### config.mk
export PLATFORM = asap7
export DESIGN_NAME = ram64_arbiter
export DESIGN_NICKNAME = d
export VERILOG_FILES = /design/src/rtl/ram64_arbiter.sv
export SDC_FILE = /design/constraint.sdc
export NUM_CORES = 1
export LEC_CHECK = 0
export BUFFER_PORTS_ARGS = -buffer_cell BUFx2_ASAP7_75t_R
export CORE_MARGIN = 1
export CORE_UTILIZATION = 47
export CORNER = WC
export DETAILED_ROUTE_END_ITERATION = 10
export GPL_TIMING_DRIVEN = 1
export HOLD_SLACK_MARGIN = 2.0
export PLACE_DENSITY = 0.81
export SLEW_MARGIN = 20
export SYNTH_ARGS = -nofsm -noshare
export SYNTH_HDL_FRONTEND = slang
export SYNTH_SLANG_ARGS = --single-unit
### constraint.sdc
# times in ps, capacitances in fF
create_clock -name CLK -period 340 [get_ports CLK]
set_clock_uncertainty 10 [all_clocks]
set_input_delay 34 -clock CLK [delete_from_list [all_inputs] [get_ports CLK]]
set_output_delay 34 -clock CLK [all_outputs]
set_load 2 [all_outputs]
### src/rtl/ram64_arbiter.sv
// Clear sequencer and round-robin A/B arbiter driving the single address/write
// port of a 64-deep distributed RAM (synchronous write, asynchronous read).
module ram64_arbiter #(
  parameter int unsigned      WIDTH    = 8,
  parameter logic [WIDTH-1:0] CLR_VAL  = '0,
  parameter bit               CLEAR_EN = 1'b1
) (
  input  logic             CLK,
  input  logic             RST_N,
  input  logic             CLEAR_REQ,
  input  logic             A_REQ,
  input  logic             A_WE,
  input  logic [5:0]       A_ADR,
  input  logic [WIDTH-1:0] A_DIN,
  output logic             A_GNT,
  output logic             A_RVALID,
  output logic [WIDTH-1:0] A_DOUT,
  input  logic             B_REQ,
  input  logic             B_WE,
  input  logic [5:0]       B_ADR,
  input  logic [WIDTH-1:0] B_DIN,
  output logic             B_GNT,
  output logic             B_RVALID,
  output logic [WIDTH-1:0] B_DOUT,
  output logic [5:0]       RAM_ADR,
  output logic             RAM_WE,
  output logic [WIDTH-1:0] RAM_DIN,
  input  logic [WIDTH-1:0] RAM_DOUT,
  output logic             BUSY
);

  typedef enum logic {S_CLEAR, S_RUN} state_e;

  state_e           state_q, state_d;
  logic [5:0]       cnt_q, cnt_d;
  logic             last_q, last_d;
  logic             a_rvalid_q, a_rvalid_d;
  logic             b_rvalid_q, b_rvalid_d;
  logic [WIDTH-1:0] a_dout_q, a_dout_d;
  logic [WIDTH-1:0] b_dout_q, b_dout_d;
  logic             run;
  logic             a_gnt, b_gnt;

  // last_q = 1 means B was granted most recently, so A wins a tie
  always_comb begin
    run   = (state_q == S_RUN);
    a_gnt = run && A_REQ && (!B_REQ || last_q);
    b_gnt = run && B_REQ && (!A_REQ || !last_q);
  end

  always_comb begin
    RAM_ADR = '0;
    RAM_WE  = 1'b0;
    RAM_DIN = '0;
    if (!run) begin
      RAM_ADR = cnt_q;
      RAM_WE  = 1'b1;
      RAM_DIN = CLR_VAL;
    end else if (a_gnt) begin
      RAM_ADR = A_ADR;
      RAM_WE  = A_WE;
      RAM_DIN = A_DIN;
    end else if (b_gnt) begin
      RAM_ADR = B_ADR;
      RAM_WE  = B_WE;
      RAM_DIN = B_DIN;
    end
  end

  always_comb begin
    state_d    = state_q;
    cnt_d      = cnt_q;
    last_d     = last_q;
    a_rvalid_d = a_gnt && !A_WE;
    b_rvalid_d = b_gnt && !B_WE;
    a_dout_d   = a_rvalid_d ? RAM_DOUT : a_dout_q;
    b_dout_d   = b_rvalid_d ? RAM_DOUT : b_dout_q;
    if (state_q == S_CLEAR) begin
      // counter wraps 63 -> 0 on its own, leaving it at 0 for the next clear
      cnt_d = cnt_q + 6'd1;
      if (cnt_q == 6'd63) state_d = S_RUN;
    end else begin
      if (CLEAR_REQ) begin
        state_d = S_CLEAR;
        cnt_d   = '0;
      end
      if (a_gnt)      last_d = 1'b0;
      else if (b_gnt) last_d = 1'b1;
    end
  end

  always_ff @(posedge CLK or negedge RST_N) begin
    if (!RST_N) begin
      state_q    <= CLEAR_EN ? S_CLEAR : S_RUN;
      cnt_q      <= '0;
      last_q     <= 1'b1;
      a_rvalid_q <= 1'b0;
      b_rvalid_q <= 1'b0;
      a_dout_q   <= '0;
      b_dout_q   <= '0;
    end else begin
      state_q    <= state_d;
      cnt_q      <= cnt_d;
      last_q     <= last_d;
      a_rvalid_q <= a_rvalid_d;
      b_rvalid_q <= b_rvalid_d;
      a_dout_q   <= a_dout_d;
      b_dout_q   <= b_dout_d;
    end
  end

  always_comb begin
    A_GNT    = a_gnt;
    B_GNT    = b_gnt;
    A_RVALID = a_rvalid_q;
    B_RVALID = b_rvalid_q;
    A_DOUT   = a_dout_q;
    B_DOUT   = b_dout_q;
    BUSY     = !run;
  end

endmodule

### asap7_excerpts/config.mk
# From asap7/config.mk (excerpt)
# A value set with ?= is a default, which the design's own settings replace.
export DONT_USE_CELLS          = *x1p*_ASAP7* *xp*_ASAP7*
export DONT_USE_CELLS          += SDF* ICG*
export IO_PLACER_H             ?= M4
export IO_PLACER_V             ?= M5
export PLACE_DENSITY ?= 0.60
export MIN_ROUTING_LAYER       ?= M2
export MIN_CLK_ROUTING_LAYER   ?= M4
export MAX_ROUTING_LAYER       ?= M7
### asap7_excerpts/tech.lef
# From asap7/lef/asap7_tech_1x_201209.lef (excerpt)
LAYER M2
  TYPE ROUTING ;
  DIRECTION HORIZONTAL ;
  WIDTH 0.018 ;
  PITCH 0.045 0.036 ;
END M2
LAYER M3
  TYPE ROUTING ;
  DIRECTION VERTICAL ;
  PITCH 0.036 ;
  WIDTH 0.018 ;
END M3
LAYER M4
  TYPE ROUTING ;
  DIRECTION HORIZONTAL ;
  PITCH 0.048 ;
  WIDTH 0.024 ;
END M4
LAYER M5
  TYPE ROUTING ;
  DIRECTION VERTICAL ;
  PITCH 0.048 ;
  WIDTH 0.024 ;
END M5
LAYER M6
  TYPE ROUTING ;
  DIRECTION HORIZONTAL ;
  PITCH 0.064 ;
  WIDTH 0.032 ;
END M6
LAYER M7
  TYPE ROUTING ;
  DIRECTION VERTICAL ;
  PITCH 0.064 ;
  WIDTH 0.032 ;
  TYPE ROUTING ;
  DIRECTION VERTICAL ;
END M7
# From asap7/lef/asap7sc7p5t_28_R_1x_220121a.lef (excerpt)
SITE asap7sc7p5t
  CLASS CORE ;
  SIZE 0.054 BY 0.270 ;
END asap7sc7p5t
### asap7_excerpts/setRC.tcl
# From asap7/setRC.tcl (excerpt)
# Resistance in kohm and capacitance in fF, per um of wire. Final timing uses extracted values instead.
set_layer_rc -layer M2 -resistance 4.62311E-02 -capacitance 1.84542E-01
set_layer_rc -layer M3 -resistance 3.63251E-02 -capacitance 1.53955E-01
set_layer_rc -layer M4 -resistance 2.03083E-02 -capacitance 1.89434E-01
set_layer_rc -layer M5 -resistance 1.93005E-02 -capacitance 1.71593E-01
set_layer_rc -layer M6 -resistance 1.18619E-02 -capacitance 1.76146E-01
set_layer_rc -layer M7 -resistance 1.25311E-02 -capacitance 1.47030E-01
set_wire_rc -signal -resistance 3.23151E-02 -capacitance 1.73323E-01
set_wire_rc -clock -resistance 5.13971E-02 -capacitance 1.44549E-01
### asap7_excerpts/cells.lib
/* An excerpt, not the whole library; the values are those that the flow read. Cells: for some kinds
   of gate, the type with the most total area after synthesis (run 1). Some cells of the worst setup
   path after layout (run 1) are included. Some of that path's arcs have their delay table, with
   only the index points near the path's slews and loads. Of an arc's conditions, only those that
   set its delay on the path are kept. The other tables are samples, cut to their first index
   points. Units and nominal conditions, the same in each file, are given once. Other cells,
   attributes and tables are omitted. */
/* asap7/lib/NLDM/asap7sc7p5t_AO_RVT_SS_nldm_211120.lib.gz */
library (asap7sc7p5t_AO_RVT_SS_nldm_211120) {
  delay_model : table_lookup;
  capacitive_load_unit (1,ff);
  leakage_power_unit : "1pW";
  time_unit : "1ps";
  voltage_unit : "1V";
  nom_temperature : 100;
  nom_voltage : 0.63;
  operating_conditions (PVT_0P63V_100C) {
    process : 1;
    temperature : 100;
    voltage : 0.63;
  }
  lu_table_template (delay_template_7x7_x1) {
    variable_1 : input_net_transition;
    variable_2 : total_output_net_capacitance;
  }
  cell (AO222x2_ASAP7_75t_R) {
    area : 0.17496;
    pin (Y) {
      direction : output;
      function : "(A1 * A2) + (B1 * B2) + (C1 * C2)";
      max_capacitance : 92.16;
      timing () {
        related_pin : "B2";
        timing_sense : positive_unate;
        timing_type : combinational;
        when : "(A1 * !A2 * B1 * C1 * !C2)";
        cell_fall (delay_template_7x7_x1) {
          index_1 ("10, 20, 40, 80");
          index_2 ("1.44, 2.88");
          values ( \
            "65.4876, 72.4278", \
            "67.8333, 74.7474", \
            "72.3641, 79.3118", \
            "81.7004, 88.5382" \
          );
        }
      }
    }
    pin (A1) {
      direction : input;
      capacitance : 0.505873;
      rise_capacitance : 0.501948;
      fall_capacitance : 0.505873;
    }
    pin (A2) {
      direction : input;
      capacitance : 0.476042;
      rise_capacitance : 0.476042;
      fall_capacitance : 0.475;
    }
    pin (B1) {
      direction : input;
      capacitance : 0.502801;
      rise_capacitance : 0.49837;
      fall_capacitance : 0.502801;
    }
    pin (B2) {
      direction : input;
      capacitance : 0.460242;
      rise_capacitance : 0.460242;
      fall_capacitance : 0.458465;
    }
    pin (C1) {
      direction : input;
      capacitance : 0.547447;
      rise_capacitance : 0.547447;
      fall_capacitance : 0.546457;
    }
    pin (C2) {
      direction : input;
      capacitance : 0.504078;
      rise_capacitance : 0.504078;
      fall_capacitance : 0.498613;
    }
  }
  cell (AO22x1_ASAP7_75t_R) {
    area : 0.13122;
    leakage_power () {
      value : 1510.12;
    }
    pin (Y) {
      direction : output;
      function : "(A1 * A2) + (B1 * B2)";
      max_capacitance : 46.08;
    }
    pin (A1) {
      direction : input;
      capacitance : 0.347415;
      rise_capacitance : 0.347415;
      fall_capacitance : 0.346017;
    }
    pin (A2) {
      direction : input;
      capacitance : 0.380679;
      rise_capacitance : 0.378304;
      fall_capacitance : 0.380679;
    }
    pin (B1) {
      direction : input;
      capacitance : 0.36981;
      rise_capacitance : 0.36981;
      fall_capacitance : 0.365026;
    }
    pin (B2) {
      direction : input;
      capacitance : 0.395381;
      rise_capacitance : 0.395381;
      fall_capacitance : 0.395198;
    }
  }
}
/* asap7/lib/NLDM/asap7sc7p5t_INVBUF_RVT_SS_nldm_220122.lib.gz */
library (asap7sc7p5t_INVBUF_RVT_SS_nldm_211120) {
  lu_table_template (delay_template_7x7_x1) {
    variable_1 : input_net_transition;
    variable_2 : total_output_net_capacitance;
  }
  cell (BUFx3_ASAP7_75t_R) {
    area : 0.08748;
    pin (Y) {
      direction : output;
      function : "A";
      max_capacitance : 92.16;
      timing () {
        related_pin : "A";
        timing_sense : positive_unate;
        timing_type : combinational;
        cell_rise (delay_template_7x7_x1) {
          index_1 ("40, 80");
          index_2 ("1.44, 2.88, 5.76");
          values ( \
            "33.8486, 37.6256, 44.2903", \
            "43.5504, 47.4832, 54.324" \
          );
        }
      }
    }
    pin (A) {
      direction : input;
      capacitance : 0.587707;
      rise_capacitance : 0.587656;
      fall_capacitance : 0.587707;
    }
  }
  cell (INVx1_ASAP7_75t_R) {
    area : 0.04374;
    leakage_power () {
      value : 707.158;
    }
    pin (Y) {
      direction : output;
      function : "!A";
      max_capacitance : 46.08;
    }
    pin (A) {
      direction : input;
      capacitance : 0.578766;
      rise_capacitance : 0.578766;
      fall_capacitance : 0.578112;
    }
  }
  cell (INVx4_ASAP7_75t_R) {
    area : 0.08748;
    pin (Y) {
      direction : output;
      function : "!A";
      max_capacitance : 184.32;
      timing () {
        related_pin : "A";
        timing_sense : negative_unate;
        timing_type : combinational;
        cell_fall (delay_template_7x7_x1) {
          index_1 ("20, 40, 80, 160");
          index_2 ("2.88, 5.76, 11.52");
          values ( \
            "12.7485, 16.8706, 24.0388", \
            "17.1784, 22.9865, 31.6428", \
            "23.169, 31.2518, 43.417", \
            "31.1597, 42.3885, 59.3723" \
          );
        }
      }
    }
    pin (A) {
      direction : input;
      capacitance : 2.17094;
      rise_capacitance : 2.17094;
      fall_capacitance : 2.16903;
    }
  }
}
/* asap7/lib/NLDM/asap7sc7p5t_OA_RVT_SS_nldm_211120.lib.gz */
library (asap7sc7p5t_OA_RVT_SS_nldm_211120) {
  cell (OA21x2_ASAP7_75t_R) {
    area : 0.10206;
    leakage_power () {
      value : 2495.68;
    }
    pin (Y) {
      direction : output;
      function : "(A1 * B) + (A2 * B)";
      max_capacitance : 92.16;
    }
    pin (A1) {
      direction : input;
      capacitance : 0.513005;
      rise_capacitance : 0.508331;
      fall_capacitance : 0.513005;
    }
    pin (A2) {
      direction : input;
      capacitance : 0.542924;
      rise_capacitance : 0.542924;
      fall_capacitance : 0.542145;
    }
    pin (B) {
      direction : input;
      capacitance : 0.531608;
      rise_capacitance : 0.531608;
      fall_capacitance : 0.525547;
    }
  }
}
/* asap7/lib/NLDM/asap7sc7p5t_SEQ_RVT_SS_nldm_220123.lib */
library (asap7sc7p5t_SEQ_RVT_SS_nldm_220123) {
  lu_table_template (delay_template_7x7) {
    variable_1 : input_net_transition;
    variable_2 : total_output_net_capacitance;
  }
  power_lut_template (passive_power_template_7x1) {
    variable_1 : input_transition_time;
  }
  cell (DFFASRHQNx1_ASAP7_75t_R) {
    area : 0.37908;
    leakage_power () {
      value : 4004.39;
    }
    pin (QN) {
      direction : output;
      function : "IQN";
      max_capacitance : 46.08;
      timing () {
        related_pin : "CLK";
        timing_sense : non_unate;
        timing_type : rising_edge;
        cell_rise (delay_template_7x7) {
          index_1 ("40, 80, 160");
          index_2 ("1.44, 2.88");
          values ( \
            "96.0466, 109.524", \
            "106.946, 120.426", \
            "122.371, 135.837" \
          );
        }
      }
    }
    pin (CLK) {
      direction : input;
      capacitance : 0.433982;
      rise_capacitance : 0.433982;
      fall_capacitance : 0.433396;
      internal_power () {
        when : "(!D * !RESETN * !SETN * !QN)";
        rise_power (passive_power_template_7x1) {
          index_1 ("5, 10, 20");
          values ( \
            "0.212268, 0.210696, 0.208206" \
          );
        }
      }
    }
    pin (D) {
      direction : input;
      capacitance : 0.527811;
      rise_capacitance : 0.527811;
      fall_capacitance : 0.521693;
    }
    pin (RESETN) {
      direction : input;
      capacitance : 0.704025;
      rise_capacitance : 0.704025;
      fall_capacitance : 0.701066;
    }
    pin (SETN) {
      direction : input;
      capacitance : 1.02641;
      rise_capacitance : 1.02641;
      fall_capacitance : 1.0259;
    }
    ff (IQN,IQNN) {
      clear : "!SETN";
      clocked_on : "CLK";
      next_state : "!D";
      preset : "!RESETN";
    }
  }
}
/* asap7/lib/NLDM/asap7sc7p5t_SIMPLE_RVT_SS_nldm_211120.lib.gz */
library (asap7sc7p5t_SIMPLE_RVT_SS_nldm_211120) {
  cell (AND2x2_ASAP7_75t_R) {
    area : 0.08748;
    leakage_power () {
      value : 2258.46;
    }
    pin (Y) {
      direction : output;
      function : "(A * B)";
      max_capacitance : 92.16;
    }
    pin (A) {
      direction : input;
      capacitance : 0.447496;
      rise_capacitance : 0.447496;
      fall_capacitance : 0.437154;
    }
    pin (B) {
      direction : input;
      capacitance : 0.490388;
      rise_capacitance : 0.489888;
      fall_capacitance : 0.490388;
    }
  }
}
### Word-level counts from Yosys, hierarchy flattened

Cells that the tools add are included.
Widths: inputs -> output; s select.

| storage, ports and cells | value |
|---|---|
| register bits after elaboration | 26 |
| input port bits | 43 |
| output and inout port bits | 36 |
| logic and storage cells | 42 |

| operators by class | value |
|---|---|
| $add $sub $neg | 1 |
| equality and inequality tests | 2 |
| muxes and demuxes | 16 |
| reduce and logical (&&, ||, !) cells | 16 |

Operators by type and width:

| operator | number |
|---|---|
| $mux 6 | 5 |
| $mux 8 | 3 |
| $mux 1 | 8 |
| $add 6x1->6 const B | 1 |
| $eq 6x6->1 const B | 1 |
| $logic_and 1x1->1 | 6 |
| $logic_not 1->1 | 6 |
| $logic_or 1x1->1 | 2 |
| $ne 2x2->1 const B | 1 |
| $reduce_and 2->1 | 1 |
| $reduce_bool 2->1 | 1 |

### Longest topological paths before layout

Gate-level depths: netlist (run 1).

| logic depth | value |
|---|---|
| depth after elaboration | 6 |
| mapped depth | 5 |
| mapped depth without buffers | 4 |

### Worst setup path before layout (run 1)

Ideal clock, no wire load.

| path | value |
|---|---|
| path kind | register -> output |
| start | register state_q (netlist: run) |
| end | output port RAM_WE |
| arrival time | 329.6 ps |
| slack | -33.6 ps |
| cell stages (with the launch flop) | 6 |
| buffers on the path | 2 |
| cells stage by stage | DFFASRHQNx1 INVx2 OA211x2 BUFx3 BUFx6f AO221x1 |

| between the ends | value |
|---|---|
| elaborated cells on any way between the ends | 7 |

RTL lines:

| item | line | source |
|---|---|---|
| start: declaration | 34 | `state_e state_q, state_d;` |
| start signal: assignment | 94 | `state_q <= CLEAR_EN ? S_CLEAR : S_RUN;` |
| start signal: assignment | 102 | `state_q <= state_d;` |
| $logic_and 1x1->1 (2 in a row) | 47 | `a_gnt = run && A_REQ && (!B_REQ \|\| last_q);` |
| net A_GNT | 15 | `output logic A_GNT,` |
| $mux 1 | 59 | `end else if (a_gnt) begin` |
| $mux 1 | 55 | `if (!run) begin` |
| end: declaration | 26 | `output logic RAM_WE,` |

The timed path passes the listed nets, and every way through them passes these cells.

### Worst setup path in the final report (run 1)

| path | value |
|---|---|
| start | register state_q (netlist: run) |
| end | output port RAM_ADR[2] |

| between the ends | value |
|---|---|
| longest elaborated chain between the ends | 5 |
| elaborated cells on any way between the ends | 7 |

RTL lines:

| item | line | source |
|---|---|---|
| $logic_and 1x1->1 (2 in a row) | 48 | `b_gnt = run && B_REQ && (!A_REQ \|\| !last_q);` |
| $mux 6 | 63 | `end else if (b_gnt) begin` |
| $mux 6 | 59 |  |
| $mux 6 * | 55 |  |
| end: declaration | 25 | `output logic [5:0] RAM_ADR,` |

Mark *: on every way between the ends. The rest lies on a longest branch, timed or not.

### Cells and area after synthesis (run 1), for the excerpt's cell types

Instances and area:

| cell | number | area of all instances (um2) |
|---|---|---|
| DFFASRHQNx1 | 26 | 9.856 |
| INVx1 | 28 | 1.225 |
| AO22x1 | 9 | 1.181 |
| OA21x2 | 11 | 1.123 |
| AO222x2 | 6 | 1.050 |
| AND2x2 | 10 | 0.875 |
| BUFx3 | 2 | 0.175 |
| INVx4 | 1 | 0.087 |
| other types (16) | 49 | 4.957 |
| total | 142 | 20.529 |

### Cell delays on the worst setup path of the routed design (run 1)

Extracted parasitics: loads include the wires, and delays are computed at the effective capacitance, not at the whole load.

| launch | value |
|---|---|
| path kind | register -> output |
| clock arrival at the launching flip-flop | 72.2 ps |

Arc by arc:

| cell | arc | transitions | input wire delay (ps) | input transition (ps) | fanout | load capacitance (fF) | arc delay (ps) |
|---|---|---|---|---|---|---|---|
| DFFASRHQNx1 | CLK to QN | rise to rise | 0.0 | 63.5 | 3 | 2.87 | 115.7 |
| BUFx3 | A to Y | rise to rise | 0.3 | 62.7 | 2 | 1.76 | 40.2 |
| AO211x2 | C to Y | rise to rise | 0.1 | 16.8 | 3 | 4.31 | 44.9 |
| INVx4 | A to Y | rise to fall | 0.5 | 41.4 | 8 | 5.26 | 21.6 |
| AO222x2 | B2 to Y | fall to fall | 1.4 | 25.0 | 1 | 1.13 | 67.5 |
| BUFx6f | A to Y | fall to fall | 0.0 | 23.1 | 1 | 2.30 | 29.1 |

| at the end point | value |
|---|---|
| arrival time | 393.7 ps |
| required time | 296.0 ps |
| slack | -97.7 ps |

==> results of run 1 <==
[logic make-up after synthesis]
logic type                Yosys count  share of synthesized area [%]
xor gates and xnor gates            2                          1.563
buffers and inverters              39                          11.08
DFF                                26                          48.01
AOI/OAI and AO/OA                  47                          27.13
other                               1                         0.2131
and+or+nand+nor                    27                          12.00
[stage by stage]
step	TNS (ps)	utilization, %	cell area (um2)	power (uW)	cells
2_1_floorplan	-350.0	-	21.70	280.2	167
5_1_grt	-2742	78.86	33.39	420.3	341
3_5_place_dp	-100.0	67.60	28.62	342.2	294
4_1_cts	-2070	76.55	32.41	395.7	334
3_3_place_gp	-83.27	67.60	28.62	340.1	294
6_report	-2487	78.86	33.39	406.2	341
[routing by layer]
metal  track usage [%]  vias up  share of wire [%]
M1                   -      762                  -
M2               19.30     1046                 35
M5               2.299        0                2.0
M6                   0        0                  0
M7                   0        -                  0
M3               16.58      152                 47
M4               5.815       11                 16
[what timing repair did]
item | CTS | global route
setup endpoints to repair | 34 | 36
hold endpoints to repair | 39 | 0
setup buffers | 6 | 7
hold buffers | 25 | 0
gates cloned | 6 | 0
pin swaps | 9 | 3
resized for setup | 26 | 14
[cell type report]
| class | instances | area share (%) |
|---|---|---|
| clock buffers | 3 | 0.6550 |
| inverters | 31 | 4.498 |
| multi-input cells | 78 | 25.98 |
| flip-flops and latches | 26 | 29.52 |
| well taps | 48 | 4.192 |
| tie cells | 26 | 3.406 |
| repair buffers | 127 | 31.31 |
| repair inverters | 2 | 0.4367 |
[state kept, by name (all words and copies together) (netlist names)]
name	cells
B_DOUT	8
A_DOUT	8
run	1
cnt_q	6
B_RVALID	1
last_q	1
A_RVALID	1
[worst max-delay path: cells and delay by family, from the launching register on]
family | cells | cell delay [ps]
AO/OA/AOI/OAI | 2 | 112
flip-flops | 1 | 116
buffers and inverters | 3 | 91
[cell usage after synthesis (all sizes together)]
cell / number / area [um2]
AND2: 10 / 0.8748
AO21: 13 / 1.137
AO211: 1 / 0.2333
AO22: 9 / 1.181
AO221: 1 / 0.1458
AO222: 6 / 1.050
AO32: 1 / 0.1166
BUF: 8 / 0.8311
DFFASRHQN: 26 / 9.856
INV: 31 / 1.443
NOR2: 4 / 0.4082
OA21: 11 / 1.123
OA211: 1 / 0.1166
OAI21: 4 / 0.4666
OR3: 10 / 0.8748
OR4: 3 / 0.3062
TIEHI: 1 / 0.04374
XNOR2: 2 / 0.3208
[how the worst max path moves through the flow]
stage / startpoint / end / slack (ps) / cells after the start
finish: run / RAM_ADR[2] / -98 / 5
global route: run / RAM_ADR[4] / -104 / 5
CTS: run / RAM_ADR[3] / -90 / 5
detailed placement: run / RAM_ADR[0] / -11 / 4
global placement: run / RAM_ADR[0] / -10 / 4
floorplan: run / RAM_WE / -30 / 5
[power by group through the flow]
stage	Clock, uW	Combinational, uW	Sequential [uW]
global route	28.5	258	134
finish	27.4	247	132
global placement	0	207	133
floorplan	0	144	136
CTS	27.4	237	131
detailed placement	0	209	133
==> impl_results.md, run 1 <==
- Global Route Usage Sum: 8.948%
- CTS tree: done
- Period utilisation layout: 128.7%
- Multi-input gate area: 8.675 um2
- PD cells: 12,170 mW/mm2
- Via count: 1,971
- Top fanout value on the critical path: 8
- CTS buffer count: 3
- Final setup violation count: 35
- GRT overflow: 0
- HP Class: in -> async
- Switching Fraction: 34.20%
- Critical path class: reg -> out
- ANT cells: 0
- Number of H-tree levels: 1
- Worst R2R Setup Slack: -63 ps
- Filler cell count: 194
- Mapped Cells: 142
- Cell breakdown of the critical path: BUFx3, AO211x2, INVx4, AO222x2, BUFx6f
- Unrepaired setup endpoints after global routing: true
- Failing checks: negative setup slack
- Clock root buffer: BUFx2
- Max capacitance violation total: 0
- Share of layout cells above drive strength 1: 58.36%
- Critical Path AT: 394 ps
- Peak supply drop: 0.002781 V
- Skew-Pair Late Insertion Delay: 74 ps
- Capturing point of the worst reg2reg path: B_DOUT[4]
- Reg-to-Reg Start: run
- Mapped Avg Cell Area: 0.1446 um2
- Max Clk Rate: 2.285 GHz
- Clk sink count: 26
- Max Slew Vio Count: 0
- Hpwl dp: 388.9 um
- Post-route ant nets: 0
- FP Rows: 24
- Crit path launch type: flop
- Status: finished with violations
- Deepest clock path buffer count: 2
- Switching Power: 138.9 uW
- Pre-CTS setup slack: -11.45 ps
- Largest net degree at the start of global routing: 26
- 1st-iter DRT viols: 57
- Crit end category: primary output
- DIE WIDTH: 8.608 um
- Via-to-Cell Ratio: 5.780
- Wire length on M3: 264 um
- Vias in the first global route: 1,857
- Most frequent cells in the layout: BUFx2 (108), INVx1 (27), DFFASRHQNx1 (26), TIEHIx1 (26), AO21x1 (13)
- Comb power frac: 60.8%
- WL per Instance: 1.645 um
- First-pass DRT Iterations: 3
- IO Count: 79
- CP max-delay cell: DFFASRHQNx1
- DRC viols: 0
- Sequential area share after synthesis: 48.01%
- Initial core utilization: 48.49%
- WL M2: 197 um
- WP data required: 296 ps
- Cell variety after synth: 24
- Die area: 74.10 um2
- Synth Cell Area: 20.53 um2
- Register area: 9.856 um2
- Worst R2R Path Depth: 7
- Worst slew margin: 47.48%
- Slack of the critical path: -97.73 ps
- Commonest non-fill, non-tap cell in the layout: BUFx2
- Clock power frac: 6.8%
- Placer Congestion: 0.5461
- Pint: 266.9 uW
- Fin crit period: 437.7 ps
- Layout area overhead: 62.64%
- Die height: 8.608 um
- Final count of hold timing violations: 0
- Synth warn: 1
- Slowest cell delay on critical path: 116 ps
- Seq pwr share: 32.5%
- First-pass GRT wire length: 870 um
- PortBufs: 78
- Least-Margin Pin Slew: 168.1 ps
- Clock transition at path regs: 67 ps
- Post-Route WL: 561 um
- Flops & latches, synth: 26
- Core ar.: 42.34 um2
- M4 wire length: 88 um
- Hold slack: 10.04 ps
- Leak: 0.3966 uW
- Net count, final: 338
(Power assumes the default switching activity.)
==> run 2, diff against run 1 <==
HOLD_SLACK_MARGIN = unset   (was 2.0)
RECOVER_POWER = 50   (was unset)
==> impl_results.md, run 2 (synthesized netlist as in run 1, its figures left out) <==
- Status: finished with violations
- Failing checks: negative setup slack
- Via-to-Cell Ratio: 5.829
- Post-route ant nets: 0
- Via count: 1,982
- CTS buffer count: 3
- Net count, final: 337
- Die area: 74.10 um2
- Leak: 0.3957 uW
- Global Route Usage Sum: 8.939%
- Commonest non-fill, non-tap cell in the layout: BUFx2
- Layout area overhead: 62.28%
- Top fanout value on the critical path: 8
- Most frequent cells in the layout: BUFx2 (107), INVx1 (27), DFFASRHQNx1 (26), TIEHIx1 (26), AO21x1 (13)
- Initial core utilization: 48.49%
- Share of layout cells above drive strength 1: 58.22%
- Deepest clock path buffer count: 2
- WL per Instance: 1.650 um
- Power, Total: 405.5 uW
- Least-Margin Pin Slew: 168.5 ps
- Critical Path AT: 395 ps
- Number of H-tree levels: 1
- Max capacitance violation total: 0
- Max Clk Rate: 2.279 GHz
- WP data required: 296 ps
- HP Class: in -> reg
- Final setup violation count: 36
- ANT cells: 0
- Crit end category: primary output
- Origin of the worst setup path: run
- Fin crit period: 438.8 ps
- Post-Route WL: 561 um
- Setup crit end: RAM_ADR[2]
- Period utilisation layout: 129.1%
- Vias in the first global route: 1,845
- Slack of the critical path: -98.79 ps
- Largest net degree at the start of global routing: 26
- DRC viols: 0
- First-pass DRT Iterations: 4
- Final count of hold timing violations: 0
- Peak supply drop: 0.002782 V
- 1st-iter DRT viols: 61
- Worst slew margin: 47.34%
- Filler cell count: 195
- FP Rows: 24
- Core ar.: 42.34 um2
- Critical path class: reg -> out
- PD cells: 12,170 mW/mm2
- Placer Congestion: 0.5461
- Skew-Pair Late Insertion Delay: 73 ps
- Max Slew Vio Count: 0
- Clock transition at path regs: 63 ps
- First-pass GRT wire length: 867 um
- DIE WIDTH: 8.608 um
- Hpwl dp: 388.9 um
- GRT overflow: 0
- Crit path launch type: flop
- Worst R2R Path Depth: 7
- Clock root buffer: BUFx2
- Reg-to-Reg Start: run
- DP Cell Count: 294
- Capturing point of the worst reg2reg path: B_DOUT[4]
- IO Count: 79
- Clk sink count: 26
- Final std cells w/o fill: 340
- Unrepaired setup endpoints after global routing: true
- Die height: 8.608 um
- Worst R2R Setup Slack: -66 ps
- CTS tree: done
- PortBufs: 78
[run 2: how the worst min path moves through the flow]
| stage | startpoint | end | slack, ps | cells after the start |
|---|---|---|---|---|
| after floorplan | RST_N | last_q | -19 | 0 |
| after global placement | CLEAR_REQ | run | 52 | 2 |
| after detailed placement | CLEAR_REQ | run | 51 | 2 |
| after CTS | B_REQ | last_q | 0.6 | 3 |
| after global routing | CLEAR_REQ | cnt_q[2] | 6 | 4 |
| final | CLEAR_REQ | cnt_q[2] | 8 | 4 |
[run 2: layout make-up]
class                      count  area (um2)  area share (%)
clock buffer                   3      0.2187          0.6565
inverter                      31       1.502           4.508
timing repair buffer         126       10.38           31.16
timing repair inverter         2      0.1458          0.4376
tap                           48       1.400           4.201
multi-input combinational     78       8.675           26.04
sequential                    26       9.856           29.58
tie                           26       1.137           3.414
[run 2: per-layer routing]
metal / global-route usage, % / routed length [um] / vias to the layer above / part of all wire [%]
M5: 2.299 / 12 / 0 / 2.1
M6: 0 / 0 / 0 / 0
M1: - / - / 760 / -
M3: 16.46 / 264 / 157 / 47
M4: 5.869 / 95 / 13 / 17
M7: 0 / 0 / - / 0
M2: 19.35 / 188 / 1052 / 34
[run 2: where the power goes]
part	internal, uW	total, uW	switching, uW
clock network	7.19	26.9	19.7
logic	143	247	104
registers	117	132	14.8
total	267	406	138
[run 2: repair_timing]
action / 4_1_cts / 5_1_grt
gates cloned: 6 / 0
pin swaps: 9 / 3
resized for setup: 26 / 14
endpoints found under the hold margin: 38 / 1
endpoints found under the setup margin: 34 / 36
setup buffers: 6 / 7
hold buffers: 23 / 1
[run 2: worst max-delay path: stages, from the launching register on]
cell and delay (ps):
DFFASRHQNx1 116, BUFx3 41, AO211x2 45, INVx4 22, AO222x2 67, BUFx6f 29
[run 2: per-stage QoR]
stage	worst slack, ps	util [%]	area (um2)	hold WS, ps	setup TNS [ps]
after floorplan	-29.57	-	21.70	-18.84	-350.0
after global placement	-10.15	67.60	28.62	51.55	-83.27
after detailed placement	-11.45	67.60	28.62	51.36	-100.0
after CTS	-89.70	76.21	32.27	0.6000	-2070
after global routing	-104.2	78.68	33.32	6.196	-2749
final	-98.79	78.68	33.32	7.847	-2550
==> run 3, diff against run 2 <==
PLACE_DENSITY = 0.9   (was 0.81)
==> impl_results.md, run 3 (synthesized netlist as in run 1, its figures left out) <==
- Status: finished with violations
- Failing checks: negative setup slack
- CTS buffer count: 3
- Pre-CTS setup slack: -10.62 ps
- PD cells: 12,060 mW/mm2
- Crit path launch type: flop
- Peak supply drop: 0.003711 V
- Unrepaired setup endpoints after global routing: true
- CTS tree: done
- Post-route ant nets: 0
- ANT cells: 0
- Most frequent cells in the layout: BUFx2 (100), INVx1 (27), DFFASRHQNx1 (26), TIEHIx1 (26), BUFx6f (22)
- 1st-iter DRT viols: 29
- Vias in the first global route: 2,060
- Clock power frac: 7.2%
- Crit end category: primary output
- Number of H-tree levels: 1
- Top fanout value on the critical path: 5
- WP data required: 296 ps
- Hold slack: 8.808 ps
- Hpwl dp: 411.9 um
- First-pass GRT wire length: 984 um
- Layout area overhead: 67.40%
- Placer Congestion: 0.5089
- HP Class: in -> reg
- PortBufs: 78
- First-pass DRT Iterations: 4
- Final setup violation count: 36
- Via count: 2,101
- Skew-Pair Late Insertion Delay: 76 ps
- WL per Instance: 1.834 um
- Commonest non-fill, non-tap cell in the layout: BUFx2
- Deepest clock path buffer count: 2
- Clock root buffer: BUFx2
- Share of layout cells above drive strength 1: 61.36%
- DIE WIDTH: 8.608 um
- Period utilisation layout: 130.5%
- Via-to-Cell Ratio: 6.125
- Comb power frac: 61.0%
- Layout Utilization: 81.16%
- DRC viols: 0
- Core ar.: 42.34 um2
- Net count, final: 339
- Max Slew Vio Count: 0
- Seq pwr share: 31.8%
- Fin Setup TNS: -2423 ps
- Max Clk Rate: 2.254 GHz
- FP Rows: 24
- IO Count: 79
- Largest net degree at the start of global routing: 18
- Critical Path AT: 400 ps
- Final count of hold timing violations: 0
- Die area: 74.10 um2
- Fin crit period: 443.6 ps
- Slack of the critical path: -103.6 ps
- Initial core utilization: 48.49%
- GRT overflow: 0
- Leak: 0.4543 uW
- Switching Fraction: 34.49%
- Least-Margin Pin Slew: 112.4 ps
- Global Route Usage Sum: 10.40%
- Max capacitance violation total: 0
- Critical path class: reg -> out
- Die height: 8.608 um
- Clk sink count: 26
- Pint: 271.2 uW
- Worst slew margin: 64.88%
- Switching Power: 143.0 uW
- Filler cell count: 161
- Clock transition at path regs: 71 ps
- Post-Route WL: 629 um
- Power, Total: 414.6 uW
-- run 3: worst paths after layout --
kind,from,end,slack [ps],cells past startpoint
worst min register to register,B_DOUT[5],B_DOUT[5],94,2
min in group asynchronous,RST_N,cnt_q[2],11,4
max in group asynchronous,RST_N,last_q,220,4
worst min-delay path,A_WE,A_RVALID,9,4
worst max register to register,run,B_DOUT[5],-63,7
worst max-delay path,run,RAM_DIN[4],-104,6
-- run 3: routing by layer --
layer	up-vias	routed length [um]	GRT usage [%]
M4	54	72	2.798
M6	0	0	0
M7	-	0	0
M5	0	39	3.966
M2	1091	188	20.35
M3	194	328	23.16
M1	762	-	-
-- run 3: final cells by class --
cell class	count	area, um2	area share, %
Clock buffer	3	0.2187	0.6364
Clock inverter	1	0.07290	0.2121
Inverter	31	1.502	4.370
Multi-Input combinational cell	77	8.675	25.24
Sequential cell	26	9.856	28.68
Tap cell	48	1.400	4.073
Tie cell	26	1.137	3.309
Timing Repair Buffer	129	11.36	33.05
Timing Repair inverter	2	0.1458	0.4243
-- run 3: what timing repair did --
item	4_1_cts	5_1_grt
cloned	6	0
hold buffers	23	0
resized for setup	52	19
endpoints found under the setup margin	34	38
hold endpoints to repair	30	0
pin swaps	9	4
setup buffers	6	8
-- run 3: per-stage QoR --
step	instance area, um2	instances
floorplan	21.70	167
global placement	28.99	297
detailed placement	28.99	297
CTS	33.33	336
global route	34.37	343
finish	34.37	343
-- run 3: power groups by stage --
stage / logic (uW) / registers (uW) / clock network (uW)
after detailed placement: 211 / 134 / 0
after floorplan: 144 / 136 / 0
after CTS: 241 / 132 / 30.0
final: 253 / 132 / 29.7
after global routing: 263 / 134 / 31.2
after global placement: 208 / 133 / 0
-- run 3: worst max-delay path: stages, from the launching register on --
cell         delay, ps
DFFASRHQNx1        120
BUFx3               43
AO211x2             48
INVx4               22
BUFx6f              29
AO22x2              36
BUFx6f              25
